[config.mk]
export PLATFORM = asap7
export DESIGN_NAME = cpu_controller_flat
export DESIGN_NICKNAME = d
export VERILOG_FILES = /design/src/rtl/cpu_pkg.sv /design/src/rtl/cpu_controller_if.sv /design/src/rtl/cpu_controller.sv /design/src/flat_wrapper.sv
export SDC_FILE = /design/constraint.sdc
export NUM_CORES = 1
export LEC_CHECK = 0
export ABC_CLOCK_PERIOD_IN_PS = 230
export BUFFER_PORTS_ARGS = -buffer_cell BUFx4_ASAP7_75t_R
export CELL_PAD_IN_SITES_DETAIL_PLACEMENT = 0
export CELL_PAD_IN_SITES_GLOBAL_PLACEMENT = 1
export CORE_ASPECT_RATIO = 0.8
export CORE_MARGIN = 1
export CORE_UTILIZATION = 36
export CORNER = BC
export DETAILED_ROUTE_END_ITERATION = 7
export PLACE_DENSITY_LB_ADDON = 0.2
export SYNTH_ARGS = -nofsm -noshare
export SYNTH_HDL_FRONTEND = slang
export SYNTH_SLANG_ARGS = --single-unit
[constraint.sdc]
# times in ps, capacitances in fF
create_clock -name clk -period 230 [get_ports clk]
set_input_delay 69 -clock clk [delete_from_list [all_inputs] [get_ports clk]]
set_output_delay 69 -clock clk [all_outputs]
set_load 1 [all_outputs]
[src/rtl/cpu_pkg.sv]
// Shared types and encodings for the instruction-sequencing controller:
// state enum, opcode/sub-op constants, one-hot register/write-back selects.
package cpu_pkg;

    // Controller states
    typedef enum logic [2:0] {
        WAIT      = 3'd0,
        DECODE    = 3'd1,
        WRITE_IMM = 3'd2,
        GET_A     = 3'd3,
        GET_B     = 3'd4,
        EXEC      = 3'd5,
        WRITE_REG = 3'd6,
        ILLEGAL   = 3'd7
    } state_t;

    // Opcode classes
    localparam logic [2:0] OPC_MOV = 3'b110;
    localparam logic [2:0] OPC_ALU = 3'b101;

    // MOV-class sub-ops
    localparam logic [1:0] MOV_REG = 2'b00;
    localparam logic [1:0] MOV_IMM = 2'b10;

    // ALU-class sub-ops (identical to ALUop)
    localparam logic [1:0] ALU_ADD = 2'b00;
    localparam logic [1:0] ALU_CMP = 2'b01;
    localparam logic [1:0] ALU_AND = 2'b10;
    localparam logic [1:0] ALU_MVN = 2'b11;

    // One-hot register select
    localparam logic [2:0] NSEL_NONE = 3'b000;
    localparam logic [2:0] NSEL_RN   = 3'b001;
    localparam logic [2:0] NSEL_RD   = 3'b010;
    localparam logic [2:0] NSEL_RM   = 3'b100;

    // One-hot write-back source select
    localparam logic [3:0] VSEL_NONE   = 4'b0000;
    localparam logic [3:0] VSEL_MDATA  = 4'b0001;
    localparam logic [3:0] VSEL_SXIMM8 = 4'b0010;
    localparam logic [3:0] VSEL_PC     = 4'b0100;
    localparam logic [3:0] VSEL_DP_OUT = 4'b1000;

    // Latched instruction fields
    typedef struct packed {
        logic [2:0] opcode;
        logic [1:0] op;
    } instr_t;

    // Full set of controller outputs
    typedef struct packed {
        logic       w;
        logic       err;
        logic [2:0] nsel;
        logic [3:0] vsel;
        logic       loada;
        logic       loadb;
        logic       asel;
        logic       bsel;
        logic       loadc;
        logic       loads;
        logic       write;
    } ctrl_t;

    // State that DECODE branches to for a given latched instruction
    function automatic state_t decode_target(instr_t i);
        state_t nxt;
        nxt = ILLEGAL;
        if (i.opcode == OPC_MOV) begin
            if (i.op == MOV_IMM)      nxt = WRITE_IMM;
            else if (i.op == MOV_REG) nxt = GET_B;
        end else if (i.opcode == OPC_ALU) begin
            // MVN has a single operand (Rm), so it skips loading A
            nxt = (i.op == ALU_MVN) ? GET_B : GET_A;
        end
        return nxt;
    endfunction

    function automatic logic is_cmp(instr_t i);
        return (i.opcode == OPC_ALU) && (i.op == ALU_CMP);
    endfunction

    function automatic logic is_mov_reg(instr_t i);
        return (i.opcode == OPC_MOV) && (i.op == MOV_REG);
    endfunction

endpackage

[src/rtl/cpu_controller_if.sv]
// Instruction request and datapath-control bundle between the sequencer
// (slave side: the controller) and whoever issues instructions (master side).
interface cpu_controller_if;
    import cpu_pkg::*;

    logic       s;
    logic [2:0] opcode;
    logic [1:0] op;
    logic       w;
    logic       err;
    logic [2:0] nsel;
    logic [3:0] vsel;
    logic       loada;
    logic       loadb;
    logic       asel;
    logic       bsel;
    logic       loadc;
    logic       loads;
    logic       write;

    modport master (
        output s, opcode, op,
        input  w, err, nsel, vsel, loada, loadb, asel, bsel, loadc, loads, write
    );

    modport slave (
        input  s, opcode, op,
        output w, err, nsel, vsel, loada, loadb, asel, bsel, loadc, loads, write
    );

endinterface

[src/rtl/cpu_controller.sv]
// Moore sequencer for a small register-machine datapath: accepts one
// instruction per request in WAIT, walks the read/execute/write-back steps,
// and decodes every control purely from state plus the latched instruction.
module cpu_controller
    import cpu_pkg::*;
(
    input  logic            clk,
    input  logic            rst_n,
    cpu_controller_if.slave bus
);

    state_t state;
    instr_t instr;
    ctrl_t  ctrl;

    // State register and instruction latch; the instruction is captured only in WAIT
    // NOTE: state uses non-blocking assignments so every flop samples pre-edge values;
    // the async reset forces WAIT immediately, independent of clk.
    always_ff @(posedge clk or negedge rst_n) begin
        if (!rst_n) begin
            state <= WAIT;
            instr <= '0;
        end else begin
            case (state)
                WAIT: begin
                    if (bus.s) begin
                        instr <= '{opcode: bus.opcode, op: bus.op};
                        state <= DECODE;
                    end
                end
                DECODE:    state <= decode_target(instr);
                WRITE_IMM: state <= WAIT;
                GET_A:     state <= GET_B;
                GET_B:     state <= EXEC;
                EXEC:      state <= is_cmp(instr) ? WAIT : WRITE_REG;
                WRITE_REG: state <= WAIT;
                ILLEGAL:   state <= WAIT;
                default:   state <= WAIT;
            endcase
        end
    end

    // Output decode from current state and latched instruction only
    // NOTE: ctrl is cleared first so every field has a value on every path;
    // without that default the unassigned fields would infer latches.
    always_comb begin
        ctrl = '0;
        case (state)
            WAIT: ctrl.w = 1'b1;
            WRITE_IMM: begin
                ctrl.nsel  = NSEL_RN;
                ctrl.vsel  = VSEL_SXIMM8;
                ctrl.write = 1'b1;
            end
            GET_A: begin
                ctrl.nsel  = NSEL_RN;
                ctrl.loada = 1'b1;
            end
            GET_B: begin
                ctrl.nsel  = NSEL_RM;
                ctrl.loadb = 1'b1;
            end
            EXEC: begin
                // MOV Rd,Rm passes B through with A forced to zero
                ctrl.asel = is_mov_reg(instr);
                ctrl.bsel = 1'b0;
                if (is_cmp(instr)) ctrl.loads = 1'b1;
                else               ctrl.loadc = 1'b1;
            end
            WRITE_REG: begin
                ctrl.nsel  = NSEL_RD;
                ctrl.vsel  = VSEL_DP_OUT;
                ctrl.write = 1'b1;
            end
            ILLEGAL: ctrl.err = 1'b1;
            default: ctrl = '0;
        endcase
    end

    assign bus.w     = ctrl.w;
    assign bus.err   = ctrl.err;
    assign bus.nsel  = ctrl.nsel;
    assign bus.vsel  = ctrl.vsel;
    assign bus.loada = ctrl.loada;
    assign bus.loadb = ctrl.loadb;
    assign bus.asel  = ctrl.asel;
    assign bus.bsel  = ctrl.bsel;
    assign bus.loadc = ctrl.loadc;
    assign bus.loads = ctrl.loads;
    assign bus.write = ctrl.write;

endmodule

[src/flat_wrapper.sv]
// flat-port wrapper written by rule: the top's interface ports become plain ports
module cpu_controller_flat import cpu_pkg::*;
  (clk, rst_n, bus_s, bus_opcode, bus_op, bus_w, bus_err, bus_nsel, bus_vsel, bus_loada, bus_loadb, bus_asel, bus_bsel, bus_loadc, bus_loads, bus_write);
  cpu_controller_if bus_i ();
  input  logic clk;
  input  logic rst_n;
  input wire logic [$bits(bus_i.s)-1:0] bus_s;
  input wire logic [$bits(bus_i.opcode)-1:0] bus_opcode;
  input wire logic [$bits(bus_i.op)-1:0] bus_op;
  output wire logic [$bits(bus_i.w)-1:0] bus_w;
  output wire logic [$bits(bus_i.err)-1:0] bus_err;
  output wire logic [$bits(bus_i.nsel)-1:0] bus_nsel;
  output wire logic [$bits(bus_i.vsel)-1:0] bus_vsel;
  output wire logic [$bits(bus_i.loada)-1:0] bus_loada;
  output wire logic [$bits(bus_i.loadb)-1:0] bus_loadb;
  output wire logic [$bits(bus_i.asel)-1:0] bus_asel;
  output wire logic [$bits(bus_i.bsel)-1:0] bus_bsel;
  output wire logic [$bits(bus_i.loadc)-1:0] bus_loadc;
  output wire logic [$bits(bus_i.loads)-1:0] bus_loads;
  output wire logic [$bits(bus_i.write)-1:0] bus_write;
  assign bus_i.s = bus_s;
  assign bus_i.opcode = bus_opcode;
  assign bus_i.op = bus_op;
  assign bus_w = bus_i.w;
  assign bus_err = bus_i.err;
  assign bus_nsel = bus_i.nsel;
  assign bus_vsel = bus_i.vsel;
  assign bus_loada = bus_i.loada;
  assign bus_loadb = bus_i.loadb;
  assign bus_asel = bus_i.asel;
  assign bus_bsel = bus_i.bsel;
  assign bus_loadc = bus_i.loadc;
  assign bus_loads = bus_i.loads;
  assign bus_write = bus_i.write;
  cpu_controller u_core (.clk(clk), .rst_n(rst_n), .bus(bus_i));
endmodule
[asap7_excerpts/config.mk]
# Some lines of asap7/config.mk
# The design's config.mk overrides what is set with ?=.
export DONT_USE_CELLS          = *x1p*_ASAP7* *xp*_ASAP7*
export DONT_USE_CELLS          += SDF* ICG*
export IO_PLACER_H             ?= M4
export IO_PLACER_V             ?= M5
export MIN_ROUTING_LAYER       ?= M2
export MIN_CLK_ROUTING_LAYER   ?= M4
export MAX_ROUTING_LAYER       ?= M7
[asap7_excerpts/tech.lef]
# Some lines of asap7/lef/asap7_tech_1x_201209.lef
LAYER M1
  TYPE ROUTING ;
  DIRECTION VERTICAL ;
  PITCH 0.036 ;
  WIDTH 0.018 ;
END M1
LAYER M2
  TYPE ROUTING ;
  DIRECTION HORIZONTAL ;
  WIDTH 0.018 ;
  PITCH 0.045 0.036 ;
END M2
LAYER M3
  TYPE ROUTING ;
  DIRECTION VERTICAL ;
  PITCH 0.036 ;
  WIDTH 0.018 ;
END M3
LAYER M4
  TYPE ROUTING ;
  DIRECTION HORIZONTAL ;
  PITCH 0.048 ;
  WIDTH 0.024 ;
END M4
LAYER M5
  TYPE ROUTING ;
  DIRECTION VERTICAL ;
  PITCH 0.048 ;
  WIDTH 0.024 ;
END M5
LAYER M6
  TYPE ROUTING ;
  DIRECTION HORIZONTAL ;
  PITCH 0.064 ;
  WIDTH 0.032 ;
END M6
LAYER M7
  TYPE ROUTING ;
  DIRECTION VERTICAL ;
  PITCH 0.064 ;
  WIDTH 0.032 ;
  TYPE ROUTING ;
  DIRECTION VERTICAL ;
END M7
# Some lines of asap7/lef/asap7sc7p5t_28_R_1x_220121a.lef
SITE asap7sc7p5t
  CLASS CORE ;
  SIZE 0.054 BY 0.270 ;
END asap7sc7p5t
[asap7_excerpts/setRC.tcl]
# Some lines of asap7/setRC.tcl
# Resistance in kohm and capacitance in fF, per um of wire. Final timing uses extracted values instead.
set_layer_rc -layer M2 -resistance 4.62311E-02 -capacitance 1.84542E-01
set_layer_rc -layer M3 -resistance 3.63251E-02 -capacitance 1.53955E-01
set_layer_rc -layer M4 -resistance 2.03083E-02 -capacitance 1.89434E-01
set_layer_rc -layer M5 -resistance 1.93005E-02 -capacitance 1.71593E-01
set_layer_rc -layer M6 -resistance 1.18619E-02 -capacitance 1.76146E-01
set_layer_rc -layer M7 -resistance 1.25311E-02 -capacitance 1.47030E-01
set_wire_rc -signal -resistance 3.23151E-02 -capacitance 1.73323E-01
set_wire_rc -clock -resistance 5.13971E-02 -capacitance 1.44549E-01
[asap7_excerpts/cells.lib]
/* Parts of the Liberty data used for synthesis and timing (excerpt, values as in the source). It
   holds, for a selection of cell families, the type with the most instances after synthesis of the
   first run. It also covers part of the worst setup path after layout of the first run. Some of
   that path's arcs have their delay table, in full. Units and nominal conditions, the same in each
   file, are given once. Other cells, attributes and tables are omitted. */
/* asap7/lib/NLDM/asap7sc7p5t_AO_RVT_FF_nldm_211120.lib.gz */
library (asap7sc7p5t_AO_RVT_FF_nldm_211120) {
  delay_model : table_lookup;
  capacitive_load_unit (1,ff);
  leakage_power_unit : "1pW";
  time_unit : "1ps";
  voltage_unit : "1V";
  input_threshold_pct_fall : 50;
  input_threshold_pct_rise : 50;
  nom_temperature : 0;
  nom_voltage : 0.77;
  output_threshold_pct_fall : 50;
  output_threshold_pct_rise : 50;
  slew_lower_threshold_pct_fall : 10;
  slew_lower_threshold_pct_rise : 10;
  slew_upper_threshold_pct_fall : 90;
  slew_upper_threshold_pct_rise : 90;
  operating_conditions (PVT_0P77V_0C) {
    process : 1;
    temperature : 0;
    voltage : 0.77;
  }
  cell (AO21x1_ASAP7_75t_R) {
    area : 0.08748;
    leakage_power () {
      value : 82.0151;
    }
    pin (Y) {
      direction : output;
      function : "(A1 * A2) + (B)";
    }
    pin (A1) {
      direction : input;
      capacitance : 0.620008;
      rise_capacitance : 0.620008;
      fall_capacitance : 0.611597;
    }
    pin (A2) {
      direction : input;
      capacitance : 0.634173;
      rise_capacitance : 0.634173;
      fall_capacitance : 0.634001;
    }
    pin (B) {
      direction : input;
      capacitance : 0.634463;
      rise_capacitance : 0.626818;
      fall_capacitance : 0.634463;
    }
  }
}
/* asap7/lib/NLDM/asap7sc7p5t_INVBUF_RVT_FF_nldm_220122.lib.gz */
library (asap7sc7p5t_INVBUF_RVT_FF_nldm_211120) {
  lu_table_template (delay_template_7x7_x1) {
    variable_1 : input_net_transition;
    variable_2 : total_output_net_capacitance;
  }
  cell (BUFx6f_ASAP7_75t_R) {
    area : 0.1458;
    pin (Y) {
      direction : output;
      function : "A";
      timing () {
        related_pin : "A";
        timing_sense : positive_unate;
        timing_type : combinational;
        cell_rise (delay_template_7x7_x1) {
          index_1 ("5, 10, 20, 40, 80, 160, 320");
          index_2 ("2.88, 5.76, 11.52, 23.04, 46.08, 92.16, 184.32");
          values ( \
            "11.1796, 12.8783, 15.8158, 21.211, 31.6714, 52.4367, 93.878", \
            "12.7552, 14.4453, 17.3573, 22.7503, 33.1754, 54.0266, 95.4381", \
            "15.2904, 17.0001, 19.9247, 25.3504, 35.7968, 56.5456, 97.9057", \
            "18.7636, 20.5212, 23.5191, 28.9429, 39.4394, 60.216, 101.649", \
            "23.2679, 25.1298, 28.2278, 33.6601, 44.03, 64.9119, 106.453", \
            "28.7549, 30.8306, 34.1025, 39.6278, 50.11, 70.8639, 112.367", \
            "34.8474, 37.2272, 40.9109, 46.8083, 57.3144, 77.7961, 119.399" \
          );
        }
      }
    }
    pin (A) {
      direction : input;
      capacitance : 1.33316;
      rise_capacitance : 1.33316;
      fall_capacitance : 1.32962;
    }
  }
  cell (INVx1_ASAP7_75t_R) {
    area : 0.04374;
    leakage_power () {
      value : 32.6162;
    }
    pin (Y) {
      direction : output;
      function : "!A";
    }
    pin (A) {
      direction : input;
      capacitance : 0.683716;
      rise_capacitance : 0.683678;
      fall_capacitance : 0.683716;
    }
  }
  cell (INVx2_ASAP7_75t_R) {
    area : 0.05832;
    pin (Y) {
      direction : output;
      function : "!A";
      timing () {
        related_pin : "A";
        timing_sense : negative_unate;
        timing_type : combinational;
        cell_rise (delay_template_7x7_x1) {
          index_1 ("5, 10, 20, 40, 80, 160, 320");
          index_2 ("1.44, 2.88, 5.76, 11.52, 23.04, 46.08, 92.16");
          values ( \
            "4.89116, 6.83512, 10.7036, 18.2808, 33.4802, 63.7118, 124.294", \
            "6.27745, 8.52927, 12.3304, 19.9639, 35.1223, 65.3697, 125.889", \
            "8.25895, 11.2629, 15.8389, 23.4689, 38.5453, 68.7406, 129.233", \
            "10.978, 14.9511, 21.1601, 30.3434, 45.7047, 75.9444, 136.188", \
            "14.7425, 20.1642, 28.4331, 40.8575, 59.4439, 89.9515, 150.031", \
            "20.3441, 27.3995, 38.5863, 55.3843, 80.322, 117.479, 178.268", \
            "28.7247, 38.2065, 52.6754, 75.2637, 109.333, 159.068, 234.122" \
          );
        }
      }
    }
    pin (A) {
      direction : input;
      capacitance : 1.32045;
      rise_capacitance : 1.31949;
      fall_capacitance : 1.32045;
    }
  }
}
/* asap7/lib/NLDM/asap7sc7p5t_SIMPLE_RVT_FF_nldm_211120.lib.gz */
library (asap7sc7p5t_SIMPLE_RVT_FF_nldm_250407) {
  lu_table_template (delay_template_7x7) {
    variable_1 : input_net_transition;
    variable_2 : total_output_net_capacitance;
  }
  cell (AND3x1_ASAP7_75t_R) {
    area : 0.08748;
    cell_leakage_power : 64.4823;
    leakage_power () {
      value : 64.4823;
    }
    pin (Y) {
      direction : output;
      function : "(A * B * C)";
    }
    pin (A) {
      direction : input;
      capacitance : 0.653322;
      rise_capacitance : 0.652422;
      fall_capacitance : 0.653322;
    }
    pin (B) {
      direction : input;
      capacitance : 0.612447;
      rise_capacitance : 0.612447;
      fall_capacitance : 0.601276;
    }
    pin (C) {
      direction : input;
      capacitance : 0.645417;
      rise_capacitance : 0.645417;
      fall_capacitance : 0.633478;
    }
  }
  cell (OR4x2_ASAP7_75t_R) {
    area : 0.11664;
    pin (Y) {
      direction : output;
      function : "(A) + (B) + (C) + (D)";
      timing () {
        related_pin : "A";
        timing_sense : positive_unate;
        timing_type : combinational;
        cell_fall (delay_template_7x7) {
          index_1 ("5, 10, 20, 40, 80, 160, 320");
          index_2 ("1.44, 2.88, 5.76, 11.52, 23.04, 46.08, 92.16");
          values ( \
            "27.9119, 31.1941, 36.4404, 45.0127, 59.8455, 87.334, 141.021", \
            "28.9466, 32.2239, 37.4677, 46.0599, 60.8753, 88.3536, 142.063", \
            "31.5545, 34.8224, 40.0703, 48.6542, 63.4762, 90.974, 144.673", \
            "37.1811, 40.4556, 45.665, 54.2559, 69.1126, 96.5948, 150.291", \
            "45.9979, 49.3401, 54.6352, 63.3856, 78.4362, 106.023, 159.702", \
            "59.3138, 62.7514, 68.1628, 76.8966, 91.9542, 119.732, 173.719", \
            "79.8434, 83.5457, 89.3752, 98.5096, 113.679, 141.357, 195.274" \
          );
        }
      }
    }
    pin (A) {
      direction : input;
      capacitance : 0.656953;
      rise_capacitance : 0.656953;
      fall_capacitance : 0.655805;
    }
    pin (B) {
      direction : input;
      capacitance : 0.61397;
      rise_capacitance : 0.602273;
      fall_capacitance : 0.61397;
    }
    pin (C) {
      direction : input;
      capacitance : 0.611683;
      rise_capacitance : 0.599487;
      fall_capacitance : 0.611683;
    }
    pin (D) {
      direction : input;
      capacitance : 0.629715;
      rise_capacitance : 0.616013;
      fall_capacitance : 0.629715;
    }
  }
}
/* asap7/lib/NLDM/asap7sc7p5t_SEQ_RVT_FF_nldm_220123.lib */
library (asap7sc7p5t_SEQ_RVT_FF_nldm_220123) {
  cell (DFFASRHQNx1_ASAP7_75t_R) {
    area : 0.37908;
    leakage_power () {
      value : 190.671;
    }
    pin (QN) {
      direction : output;
      function : "IQN";
    }
    pin (CLK) {
      direction : input;
      capacitance : 0.503152;
      rise_capacitance : 0.503152;
      fall_capacitance : 0.502958;
    }
    pin (D) {
      direction : input;
      capacitance : 0.623429;
      rise_capacitance : 0.623429;
      fall_capacitance : 0.620511;
    }
    pin (RESETN) {
      direction : input;
      capacitance : 0.802909;
      rise_capacitance : 0.802909;
      fall_capacitance : 0.800303;
    }
    pin (SETN) {
      direction : input;
      capacitance : 1.16446;
      rise_capacitance : 1.16211;
      fall_capacitance : 1.16446;
    }
    ff (IQN,IQNN) {
      clear : "!SETN";
      clocked_on : "CLK";
      next_state : "!D";
      preset : "!RESETN";
    }
  }
}
---- Use of the excerpt's cells after synthesis of the first run ----
cells by type
  cell                           count  area (um2)
  DFFASRHQNx1                    8      3.033
  AO21x1                         8      0.700
  INVx1                          8      0.350
  AND3x1                         6      0.525
  OR4x2                          4      0.467
  INVx2                          3      0.175
  types not in the excerpt (16)  32     2.974
  all cells                      69     8.223

---- Worst setup path after layout of the first run, arc by arc ----
With extracted wires. A load is pins plus wire; the timer also models wire resistance, so a delay can differ from the table's value at that load.
start of the path
  path kind ............................... flip-flop to output port
  clock arrival at the launching flip-flop .. 27.3 ps
arc by arc
  cell         arc        edges         wire delay to the input (ps)  input slew (ps)  load (fF)  cell delay (ps)  arrival at the output (ps)
  DFFASRHQNx1  CLK -> QN  rise -> rise  0.0                           10.7             2.16       45.0             72.3
  INVx2        A -> Y     rise -> fall  0.2                           23.2             2.07       8.5              81.0
  OR5x1        C -> Y     fall -> fall  0.2                           10.8             2.70       38.4             119.5
  OR4x2        A -> Y     fall -> fall  0.3                           22.3             1.38       32.1             151.9
  INVx2        A -> Y     fall -> rise  0.1                           11.6             1.39       6.5              158.4
  BUFx6f       A -> Y     rise -> rise  0.1                           7.4              1.19       10.9             169.5
end of the path
  arrival time ............................ 169.6 ps
  required time ........................... 161.0 ps
  setup slack ............................. -8.6 ps

==> results of run 1 <==
[flip-flops by register name, indices dropped and copies added (netlist names)]
register and count:
u_core.instr 5, u_core.state 3
[path summary, 6_finish.rpt]
| kind | start | to | cells past startpoint | slack (ps) |
|---|---|---|---|---|
| setup / recovery | u_core.instr[3]$_DFFE_PN0P_ | bus_loads | 5 | -9 |
| hold / removal | rst_n | u_core.instr[1]$_DFFE_PN0P_ | 1 | 40 |
| setup reg to reg | u_core.state[1]$_DFFE_PN0P_ | u_core.state[2]$_DFFE_PN0P_ | 4 | 67 |
| hold reg to reg | u_core.state[2]$_DFFE_PN0P_ | u_core.state[1]$_DFFE_PN0P_ | 2 | 63 |
| max in group asynchronous | rst_n | u_core.instr[4]$_DFFE_PN0P_ | 1 | 179 |
| min in group clk | bus_opcode[2] | u_core.instr[4]$_DFFE_PN0P_ | 2 | 60 |
[layout by cell type (no fill, tap or decap), drive strengths merged, types with 3 or more instances in the layout]
cell,synthesis,layout
NOR2,5,5
BUF,7,33
DFFASRHQN,8,8
OR3,3,3
TIEHI,1,8
OR4,5,5
AND2,5,5
AO21,8,8
TIELO,1,3
INV,11,11
AND3,7,7
[kinds of logic after synthesis]
family	Yosys count	synth area share, %
other cells	2	1.06
flops	8	36.9
compound gates	12	14.2
simple gates	29	35.1
buf+inv	18	12.8
[area by class of cell]
cell class | count | area (um2)
Timing Repair Buffer | 30 | 2.99
Clock buffer | 3 | 0.219
Tap cell | 30 | 0.875
Tie cell | 11 | 0.481
Fill cell | 132 | 9.24
Multi-Input combinational cell | 41 | 4.05
Inverter | 11 | 0.539
Sequential cell | 8 | 3.03
[critical path, cell delays in order, from the launching register on]
cell and delay [ps]:
DFFASRHQNx1 45, INVx2 9, OR5x1 38, OR4x2 32, INVx2 6, BUFx6f 11
[routing by layer]
| metal | share of wire [%] | GRT usage [%] | vias to the layer above |
|---|---|---|---|
| M5 | 6.9 | 2.52 | 0 |
| M3 | 46 | 8.46 | 53 |
| M7 | 0 | 0 | - |
| M4 | 11 | 3.46 | 20 |
| M1 | - | - | 287 |
| M2 | 34 | 10.5 | 379 |
| M6 | 0 | 0 | 0 |
[power breakdown]
part	switching, mW	internal [mW]	total [mW]
Sequential	0.0238	0.0918	0.116
Clock	0.0163	0.0174	0.0337
Combinational	0.129	0.174	0.303
[per-stage QoR]
stage	hold slack [ps]	TNS (ps)	power (mW)	instances
final	39.7	-10.7	0.452	134
after global routing	38.7	-21.5	0.471	134
after CTS	39.5	-11.1	0.444	132
after detailed placement	60.1	0	0.400	127
after global placement	60.1	0	0.399	127
after floorplan	52.1	0	0.312	78
[timing repair]
action | in CTS | in global routing
gates resized for setup | 4 | 1
endpoints found under the setup margin | 2 | 3
pin swaps | 4 | 2
cloned | 0 | 0
setup buffers | 2 | 2
==> summary.md, run 1 <==
| Metric | Value |
|---|---|
| Status | `finished, violations left` |
| Failing checks | `setup timing` |
| Total Nets Final | `114` |
| Clock Path Buffers | `2` |
| Diodes inserted | `0` |
| CTS root buf | `BUFx2` |
| Area Overhead vs Synth | `48.2%` |
| Syn Std Cell Area | `8.22 um2` |
| Core Area | `21.4 um2` |
| Mean cell area of the mapped netlist | `0.119 um2` |
| Rel. slew slack | `83.2%` |
| Crit path DAT | `170 ps` |
| Distinct cells, synth | `22` |
| YS warnings | `1` |
| Layout Utilization | `56.9%` |
| Fmax | `between 4000 and 5000 MHz` |
| Chip width | `approximately 7.3 um` |
| # DRC | `0` |
| VDD IR max | `12.6 mV` |
| Vias in the first global route | `707` |
| Tmin final | `239 ps` |
| CP max FO | `4` |
| Final Max Slew Viols | `0` |
| Routed length per instance | `1.31 um` |
| CTS tree | `built` |
| Worst-Skew Late Latency | `27 ps` |
| Top cells by area, synth | `DFFASRHQNx1, AO21x1, AND3x1` |
| Vias per cell | `5.51` |
| Final hold violations | `0` |
| Final WS setup | `-8.58 ps` |
| Share of layout cells above drive strength 1 | `51.0%` |
| Ys flop type | `DFFASRHQNx1` |
| Final Skew | `1.47 ps` |
| CP startpoint kind | `flop` |
| Die Area | `between 40 and 50 um2` |
| Worst Setup Path Type | `reg -> out` |
| Hold Crit Class | `in -> async` |
| CTS sink count | `8` |
| First-pass GRT wire length | `288 um` |
| Vias post-DR | `about 740` |
| LEAKAGE | `7.02 nW` |
| Final setup viols | `2` |
| Area leader, netlist | `DFFASRHQNx1` |
| Total global-route track usage | `around 5.0%` |
| Pre-CTS setup slack | `15.6 ps` |
| Routed wl M4 | `approximately 20 um` |
| Detail Route Antenna Nets | `0` |
| Post-synth ARST share | `100%` |
| Num CTS Buffers | `3` |
| Critical path endpoint category | `output port` |
| Post-synth top area share | `36.9%` |
| DRT Pass-1 Iters | `2` |
| Overall die height | `between 6 and 7 um` |
| M3 wire length | `around 80 um` |
| Seq/Total Area, Yosys | `a little under two fifths` |
| Synth Register Bits | `8` |
| Final Instance Area | `around 12 um2` |
| GRT overflow | `0` |
| Final Cycle Share | `104%` |
| Top cells by count, synth | `AO21x1, DFFASRHQNx1, INVx1` |
| Initial core utilization | `38.4%` |
| Largest net degree at the start of global routing | `11` |
| H-Tree Depth | `1` |
| Syn Inst Count | `between 60 and 70` |
| Final WL | `175 um` |
| Post-DP HPWL | `141 um` |
| IO Port Bufs | `20` |
| M2 wire length | `about 60 um` |
| Max-cap viol count | `0` |
| Clock-pin slew on the worst setup and hold paths | `11 ps` |
| Hold-fix buffer count after cts | `0` |
| Power Density | `37100 nW/um2` |
| RSZ-0062 raised after global routing | `yes` |
| Worst slew pin tran | `53.6 ps` |
| Num rows | `15` |
| RePlAce Congestion | `0.467` |
| Critical path required time | `161 ps` |
| Boundary pin count | `24` |
| DP Area | `11.5 um2` |
| Iteration-0 DRC Markers | `41` |
No activity file was read; power rests on OpenSTA's default activity.
==> inputs of run 2 (changes only) <==
--- a/config.mk
+++ b/config.mk
@@ -15,6 +15,7 @@
 export CORNER = BC
 export DETAILED_ROUTE_END_ITERATION = 7
 export PLACE_DENSITY_LB_ADDON = 0.2
+export RECOVER_POWER = 50
 export SYNTH_ARGS = -nofsm -noshare
 export SYNTH_HDL_FRONTEND = slang
 export SYNTH_SLANG_ARGS = --single-unit
==> run 2 against run 1 <==
The run still ends with setup timing unresolved. Utilization fell by 0.14 points. Sequential cell count did not move. Clock power barely moved. Register-to-register slack barely moved. Global-route usage did not move. Critical path depth did not move. Die area did not move. Count of clock-buffer cells in the layout did not move. Sequential share of layout area rose by 0.060 points. Cell area fell by 0.24%. Combinational power barely moved. Highest routed layer unchanged.
==> summary.md, run 2 (synthesized netlist as in run 1, its figures left out) <==
| Metric | Value |
|---|---|
| Status | `finished, violations left` |
| Failing checks | `setup timing` |
| Total global-route track usage | `4.98% (unchanged)` |
| # fillers | `131 (-0.76%)` |
| CTS tree | `built` |
| Int Power | `0.281 mW (-0.90%)` |
| Biggest register | `u_core.instr` |
| Placed Cells | `127 (unchanged)` |
| Reg-to-Reg End | `u_core.state[2]$_DFFE_PN0P_` |
| DP Area | `11.5 um2 (unchanged)` |
| Clock-pin slew on the worst setup and hold paths | `11 ps (about the same)` |
| DRT Pass-1 Iters | `3 (+1)` |
| Post-DP HPWL | `141 um (unchanged)` |
| RePlAce Congestion | `0.467 (unchanged)` |
| Final Skew | `1.51 ps (+0.0336 ps)` |
| Overall die height | `6.27 um (unchanged)` |
| Biggest regs | `u_core.instr (5), u_core.state (3)` |
| Max-cap viol count | `0 (unchanged)` |
| Final setup viols | `2 (unchanged)` |
| Logic gate share of total power | `66.8% (-0.2 points)` |
| Most frequent cells in the layout | `BUFx4, AO21x1, BUFx3, DFFASRHQNx1, TIEHIx1` |
| Routed length per instance | `1.30 um (-0.57%)` |
| Initial core utilization | `38.4% (unchanged)` |
| # DRC | `0 (unchanged)` |
| Max reg flops | `5 (unchanged)` |
| Clk pwr share | `7.5% (about the same)` |
| Pre-CTS setup slack | `15.6 ps (unchanged)` |
| Seq pwr share | `25.7% (about the same)` |
| CP max FO | `4 (unchanged)` |
| CP startpoint kind | `flop` |
| Finished Layout Cells | `134 (unchanged)` |
| Hold Crit Class | `in -> async` |
| Final hold violations | `0 (unchanged)` |
| Clock Path Buffers | `2 (unchanged)` |
| Worst Setup Path Type | `reg -> out` |
| Worst-Skew Late Latency | `27 ps (about the same)` |
| Crit path DAT | `170 ps (about the same)` |
| Num rows | `15 (unchanged)` |
| Num CTS Buffers | `3 (unchanged)` |
| Worst slew pin tran | `54.2 ps (+0.626 ps)` |
| Tmin final | `239 ps (+0.544 ps)` |
| Rel. slew slack | `83.0% (-0.20 points)` |
| Final Instance Area | `12.2 um2 (-0.24%)` |
| Boundary pin count | `24 (unchanged)` |
| H-Tree Depth | `1 (unchanged)` |
| Final Cycle Share | `104% (+0.24 points)` |
| Diodes inserted | `0 (unchanged)` |
| P_sw | `0.168 mW (-0.23%)` |
| R2R Path Start | `u_core.state[1]$_DFFE_PN0P_` |
| Critical path required time | `161 ps (about the same)` |
| Core Area | `21.4 um2 (unchanged)` |
| Reg2reg setup slack | `67 ps (about the same)` |
| Vias per cell | `5.47 (-0.81%)` |
| Detail Route Antenna Nets | `0 (unchanged)` |
| Vias post-DR | `733 (-0.81%)` |
| Final WS setup | `-9.13 ps (-0.544 ps)` |
| Final WL | `174 um (-0.57%)` |
| Iteration-0 DRC Markers | `39 (-4.9%)` |
| First-pass GRT wire length | `288 um (unchanged)` |
| Setup TNS | `-12.7 ps (-2.01 ps)` |
| Vias in the first global route | `707 (unchanged)` |
| Area Overhead vs Synth | `47.9%` |
| Hold slack final | `39.5 ps (-0.183 ps)` |
| Switching part of the total | `37.5% (+0.16 points)` |
| Layout Utilization | `56.7% (-0.14 points)` |
| IO Port Bufs | `20 (unchanged)` |
| Total Power | `0.449 mW (-0.65%)` |
| Final Max Slew Viols | `0 (unchanged)` |
| Chip width | `7.34 um (unchanged)` |
| CTS sink count | `8 (unchanged)` |
| Largest net degree at the start of global routing | `11 (unchanged)` |
| Share of layout cells above drive strength 1 | `51.0% (unchanged)` |
| Die Area | `46.1 um2 (unchanged)` |
| Commonest non-fill, non-tap cell in the layout | `BUFx4` |
| Total Nets Final | `114 (unchanged)` |
| Worst R2R Path Depth | `4 (unchanged)` |
| GRT overflow | `0 (unchanged)` |
| Fmax | `4180 MHz (-0.23%)` |
| LEAKAGE | `6.97 nW (-0.71%)` |
| CTS root buf | `BUFx2` |
| RSZ-0062 raised after global routing | `yes` |
| Critical path endpoint category | `output port` |
| VDD IR max | `12.5 mV (-0.77%)` |
| Power Density | `36900 nW/um2 (-0.41%)` |
-- run 2: worst max path at each step --
stage | cells past startpoint | end | startpoint
final | 5 | bus_loads | u_core.instr[3]$_DFFE_PN0P_
after global routing | 5 | bus_loads | u_core.instr[3]$_DFFE_PN0P_
after CTS | 5 | bus_loads | u_core.instr[1]$_DFFE_PN0P_
after detailed placement | 4 | bus_loads | u_core.instr[2]$_DFFE_PN0P_
after global placement | 4 | bus_loads | u_core.instr[2]$_DFFE_PN0P_
after floorplan | 4 | bus_loads | u_core.instr[1]$_DFFE_PN0P_
-- run 2: per-layer routing --
metal / vias up / global-route usage [%] / wire, um
M7: - / 0 / 0
M6: 0 / 0 / 0
M5: 0 / 2.52 / 12
M4: 18 / 3.46 / 22
M3: 61 / 8.46 / 80
M2: 367 / 10.5 / 59
M1: 287 / - / -
-- run 2: final cells by class --
cell class	instances	area, um2	area share (%)
Tie cell	11	0.481	3.96
Timing Repair Buffer	30	2.96	24.3
Tap cell	30	0.875	7.19
Sequential cell	8	3.03	24.9
Multi-Input combinational cell	41	4.05	33.3
Clock buffer	3	0.219	1.80
Inverter	11	0.539	4.44
-- run 2: worst max-delay path, cell delays in order, from the launching register on --
cell and delay (ps):
DFFASRHQNx1 45, INVx2 8, OR5x1 39, OR4x2 32
INVx2 6, BUFx6f 11
-- run 2: what timing repair did --
item	CTS	global route
hold buffers	0	0
pin swaps	4	2
setup buffers	2	2
gates resized for setup	4	1
endpoints found under the setup margin	2	3
-- run 2: power groups by stage --
stage                     Clock, mW  Sequential, mW  Combinational, mW
after global routing         0.0361           0.117              0.315
after detailed placement          0           0.118              0.282
after global placement            0           0.117              0.282
final                        0.0339           0.115              0.300
after CTS                    0.0343           0.116              0.294
after floorplan                   0           0.126              0.186
==> inputs of run 3 (changes only) <==
--- a/config.mk
+++ b/config.mk
@@ -14,7 +14,7 @@
 export CORE_UTILIZATION = 36
 export CORNER = BC
 export DETAILED_ROUTE_END_ITERATION = 7
-export PLACE_DENSITY_LB_ADDON = 0.2
+export PLACE_DENSITY_LB_ADDON = 0.12
 export RECOVER_POWER = 50
 export SYNTH_ARGS = -nofsm -noshare
 export SYNTH_HDL_FRONTEND = slang
==> run 3 against run 2 <==
The flow still finishes with violations (setup timing). Largest power group unchanged. Via count shrank 2.3%. Cell area down 0.48%. Largest cell class unchanged. Highest routed layer unchanged. Sequential power hardly changed.
==> summary.md, run 3 (synthesized netlist as in run 1, its figures left out) <==
| Metric | Value |
|---|---|
| Status | `finished, violations left` |
| Failing checks | `setup timing` |
| GR Util M2 | `11.4% (+0.94 points)` |
| Biggest register | `u_core.instr` |
| Final Max Slew Viols | `0 (unchanged)` |
| CTS sink count | `8 (unchanged)` |
| LEAKAGE | `6.89 nW (-1.1%)` |
| Max reg flops | `5 (unchanged)` |
| Final WS setup | `-8.58 ps (+0.545 ps)` |
| IO Port Bufs | `20 (unchanged)` |
| Total global-route track usage | `5.06% (+0.079 points)` |
| Worst slew pin tran | `50.7 ps (-3.58 ps)` |
| Critical path endpoint category | `output port` |
| Pre-CTS setup slack | `15.2 ps (-0.411 ps)` |
| VDD IR max | `15.1 mV (+21%)` |
| Boundary pin count | `24 (unchanged)` |
| Fmax | `4190 MHz (+0.23%)` |
| Power Density | `36900 nW/um2 (-0.13%)` |
| Iteration-0 DRC Markers | `25 (-36%)` |
| Hold Crit Class | `in -> async` |
| Final Instance Area | `12.1 um2 (-0.48%)` |
| Tmin final | `239 ps (-0.545 ps)` |
| DRT Pass-1 Iters | `2 (-1)` |
| P_sw | `0.168 mW (-0.53%)` |
| Clock Path Buffers | `2 (unchanged)` |
| Chip width | `7.34 um (unchanged)` |
| RePlAce Congestion | `0.473 (+1.2%)` |
| Detail Route Antenna Nets | `0 (unchanged)` |
| Vias post-DR | `716 (-2.3%)` |
| Post-DP HPWL | `139 um (-1.1%)` |
| Switching part of the total | `37.5% (about the same)` |
| Global Route M3 Usage | `8.60% (+0.13 points)` |
| Overall die height | `6.27 um (unchanged)` |
| Logic gate share of total power | `66.1% (-0.7 points)` |
| Final hold violations | `0 (unchanged)` |
| # DRC | `0 (unchanged)` |
| Int Power | `0.279 mW (-0.65%)` |
| Routed length per instance | `1.29 um (-0.99%)` |
| Clk pwr share | `7.7% (+0.2 points)` |
| Vias per cell | `5.38 (-1.6%)` |
| Final Cycle Share | `104% (-0.24 points)` |
| Share of layout cells above drive strength 1 | `51.5% (+0.49 points)` |
| Worst Setup Path Type | `reg -> out` |
| CTS root buf | `BUFx2` |
| Biggest regs | `u_core.instr (5), u_core.state (3)` |
| Die Area | `46.1 um2 (unchanged)` |
| Largest net degree at the start of global routing | `11 (unchanged)` |
| CP cell instances | `INVx1, OR5x1, OR4x2, INVx2, BUFx6f` |
| CP max FO | `4 (unchanged)` |
| Clock-pin slew on the worst setup and hold paths | `11 ps (about the same)` |
| Num rows | `15 (unchanged)` |
| Layout Utilization | `56.5% (-0.27 points)` |
| Final WL | `171 um (-1.7%)` |
| Busiest layer in global routing | `M2` |
| Max-cap viol count | `0 (unchanged)` |
| Final setup viols | `2 (unchanged)` |
| Worst path slowest cell | `DFFASRHQNx1` |
| Diodes inserted | `0 (unchanged)` |
| Rel. slew slack | `84.2% (+1.1 points)` |
| H-Tree Depth | `1 (unchanged)` |
| CTS tree | `built` |
| Vias in the first global route | `707 (unchanged)` |
| DP Area | `11.5 um2 (unchanged)` |
| R2R Path Start | `u_core.state[1]$_DFFE_PN0P_` |
| Area Overhead vs Synth | `47.2%` |
| Final Skew | `1.26 ps (-0.251 ps)` |
| GRT overflow | `0 (unchanged)` |
| Crit path DAT | `170 ps (about the same)` |
| Critical path required time | `161 ps (about the same)` |
| GR M4 Demand/Resource | `3.28% (-0.19 points)` |
| Initial core utilization | `38.4% (unchanged)` |
| Core Area | `21.4 um2 (unchanged)` |
| Total Nets Final | `113 (-0.88%)` |
| CP startpoint kind | `flop` |
| Seq pwr share | `26.2% (+0.5 points)` |
| Hold-fix buffer count after cts | `0 (unchanged)` |
| Commonest non-fill, non-tap cell in the layout | `BUFx4` |
| Hold slack final | `39.7 ps (+0.125 ps)` |
| RSZ-0062 raised after global routing | `yes` |
| Worst-Skew Late Latency | `27 ps (about the same)` |
| Crit path largest cell delay | `44 ps (about the same)` |
| First-pass GRT wire length | `304 um (+5.6%)` |
| Worst Setup SP | `u_core.instr[1]$_DFFE_PN0P_` |
| Most frequent cells in the layout | `BUFx4, AO21x1, BUFx3, DFFASRHQNx1, TIEHIx1` |
| Num CTS Buffers | `3 (unchanged)` |
## run 3: routing by layer
| metal | up-vias | wire (um) | share of wire [%] |
|---|---|---|---|
| M5 | 0 | 9 | 5.3 |
| M7 | - | 0 | 0 |
| M3 | 43 | 76 | 44 |
| M1 | 285 | - | - |
| M6 | 0 | 0 | 0 |
| M4 | 12 | 19 | 11 |
| M2 | 376 | 66 | 39 |
## run 3: power by group through the flow
stage               clock (mW)  combinational, mW  sequential [mW]
CTS                     0.0349              0.292            0.118
floorplan                    0              0.186            0.126
finish                  0.0345              0.295            0.117
global placement             0              0.281            0.119
detailed placement           0              0.279            0.120
global route            0.0366              0.310            0.120
## run 3: final cells by class
class / instances / area, um2
Tap cell: 30 / 0.875
Sequential cell: 8 / 3.03
Inverter: 11 / 0.554
Clock buffer: 3 / 0.219
Multi-Input combinational cell: 41 / 4.05
Timing Repair Buffer: 29 / 2.89
Tie cell: 11 / 0.481
Fill cell: 133 / 9.33
## run 3: stage by stage
stage / total power, mW / cells / setup TNS, ps
floorplan: 0.312 / 78 / 0
global placement: 0.400 / 127 / 0
detailed placement: 0.399 / 127 / 0
CTS: 0.445 / 132 / -13.6
global route: 0.466 / 133 / -23.1
finish: 0.447 / 133 / -12.1
## run 3: path summary, 6_finish.rpt
check | end | slack [ps] | depth (start not counted)
worst max-delay path | bus_loads | -9 | 5
worst min-delay path | u_core.state[2]$_DFFE_PN0P_ | 40 | 1
worst max register to register | u_core.state[2]$_DFFE_PN0P_ | 70 | 4
worst min register to register | u_core.state[1]$_DFFE_PN0P_ | 62 | 2
max in group asynchronous | u_core.instr[0]$_DFFE_PN0P_ | 179 | 1
min in group clk | u_core.instr[0]$_DFFE_PN0P_ | 60 | 2
## run 3: what timing repair did
item                       4_1_cts  5_1_grt
resized for setup                5        1
setup endpoints to repair        2        3
pin swaps                        4        1
setup buffers                    2        1
## run 3: critical path: cells and delay by family, from the launching register on
family	cells	cell delay, ps
buffers and inverters	3	27
DFF	1	44
and+or+nand+nor	2	71
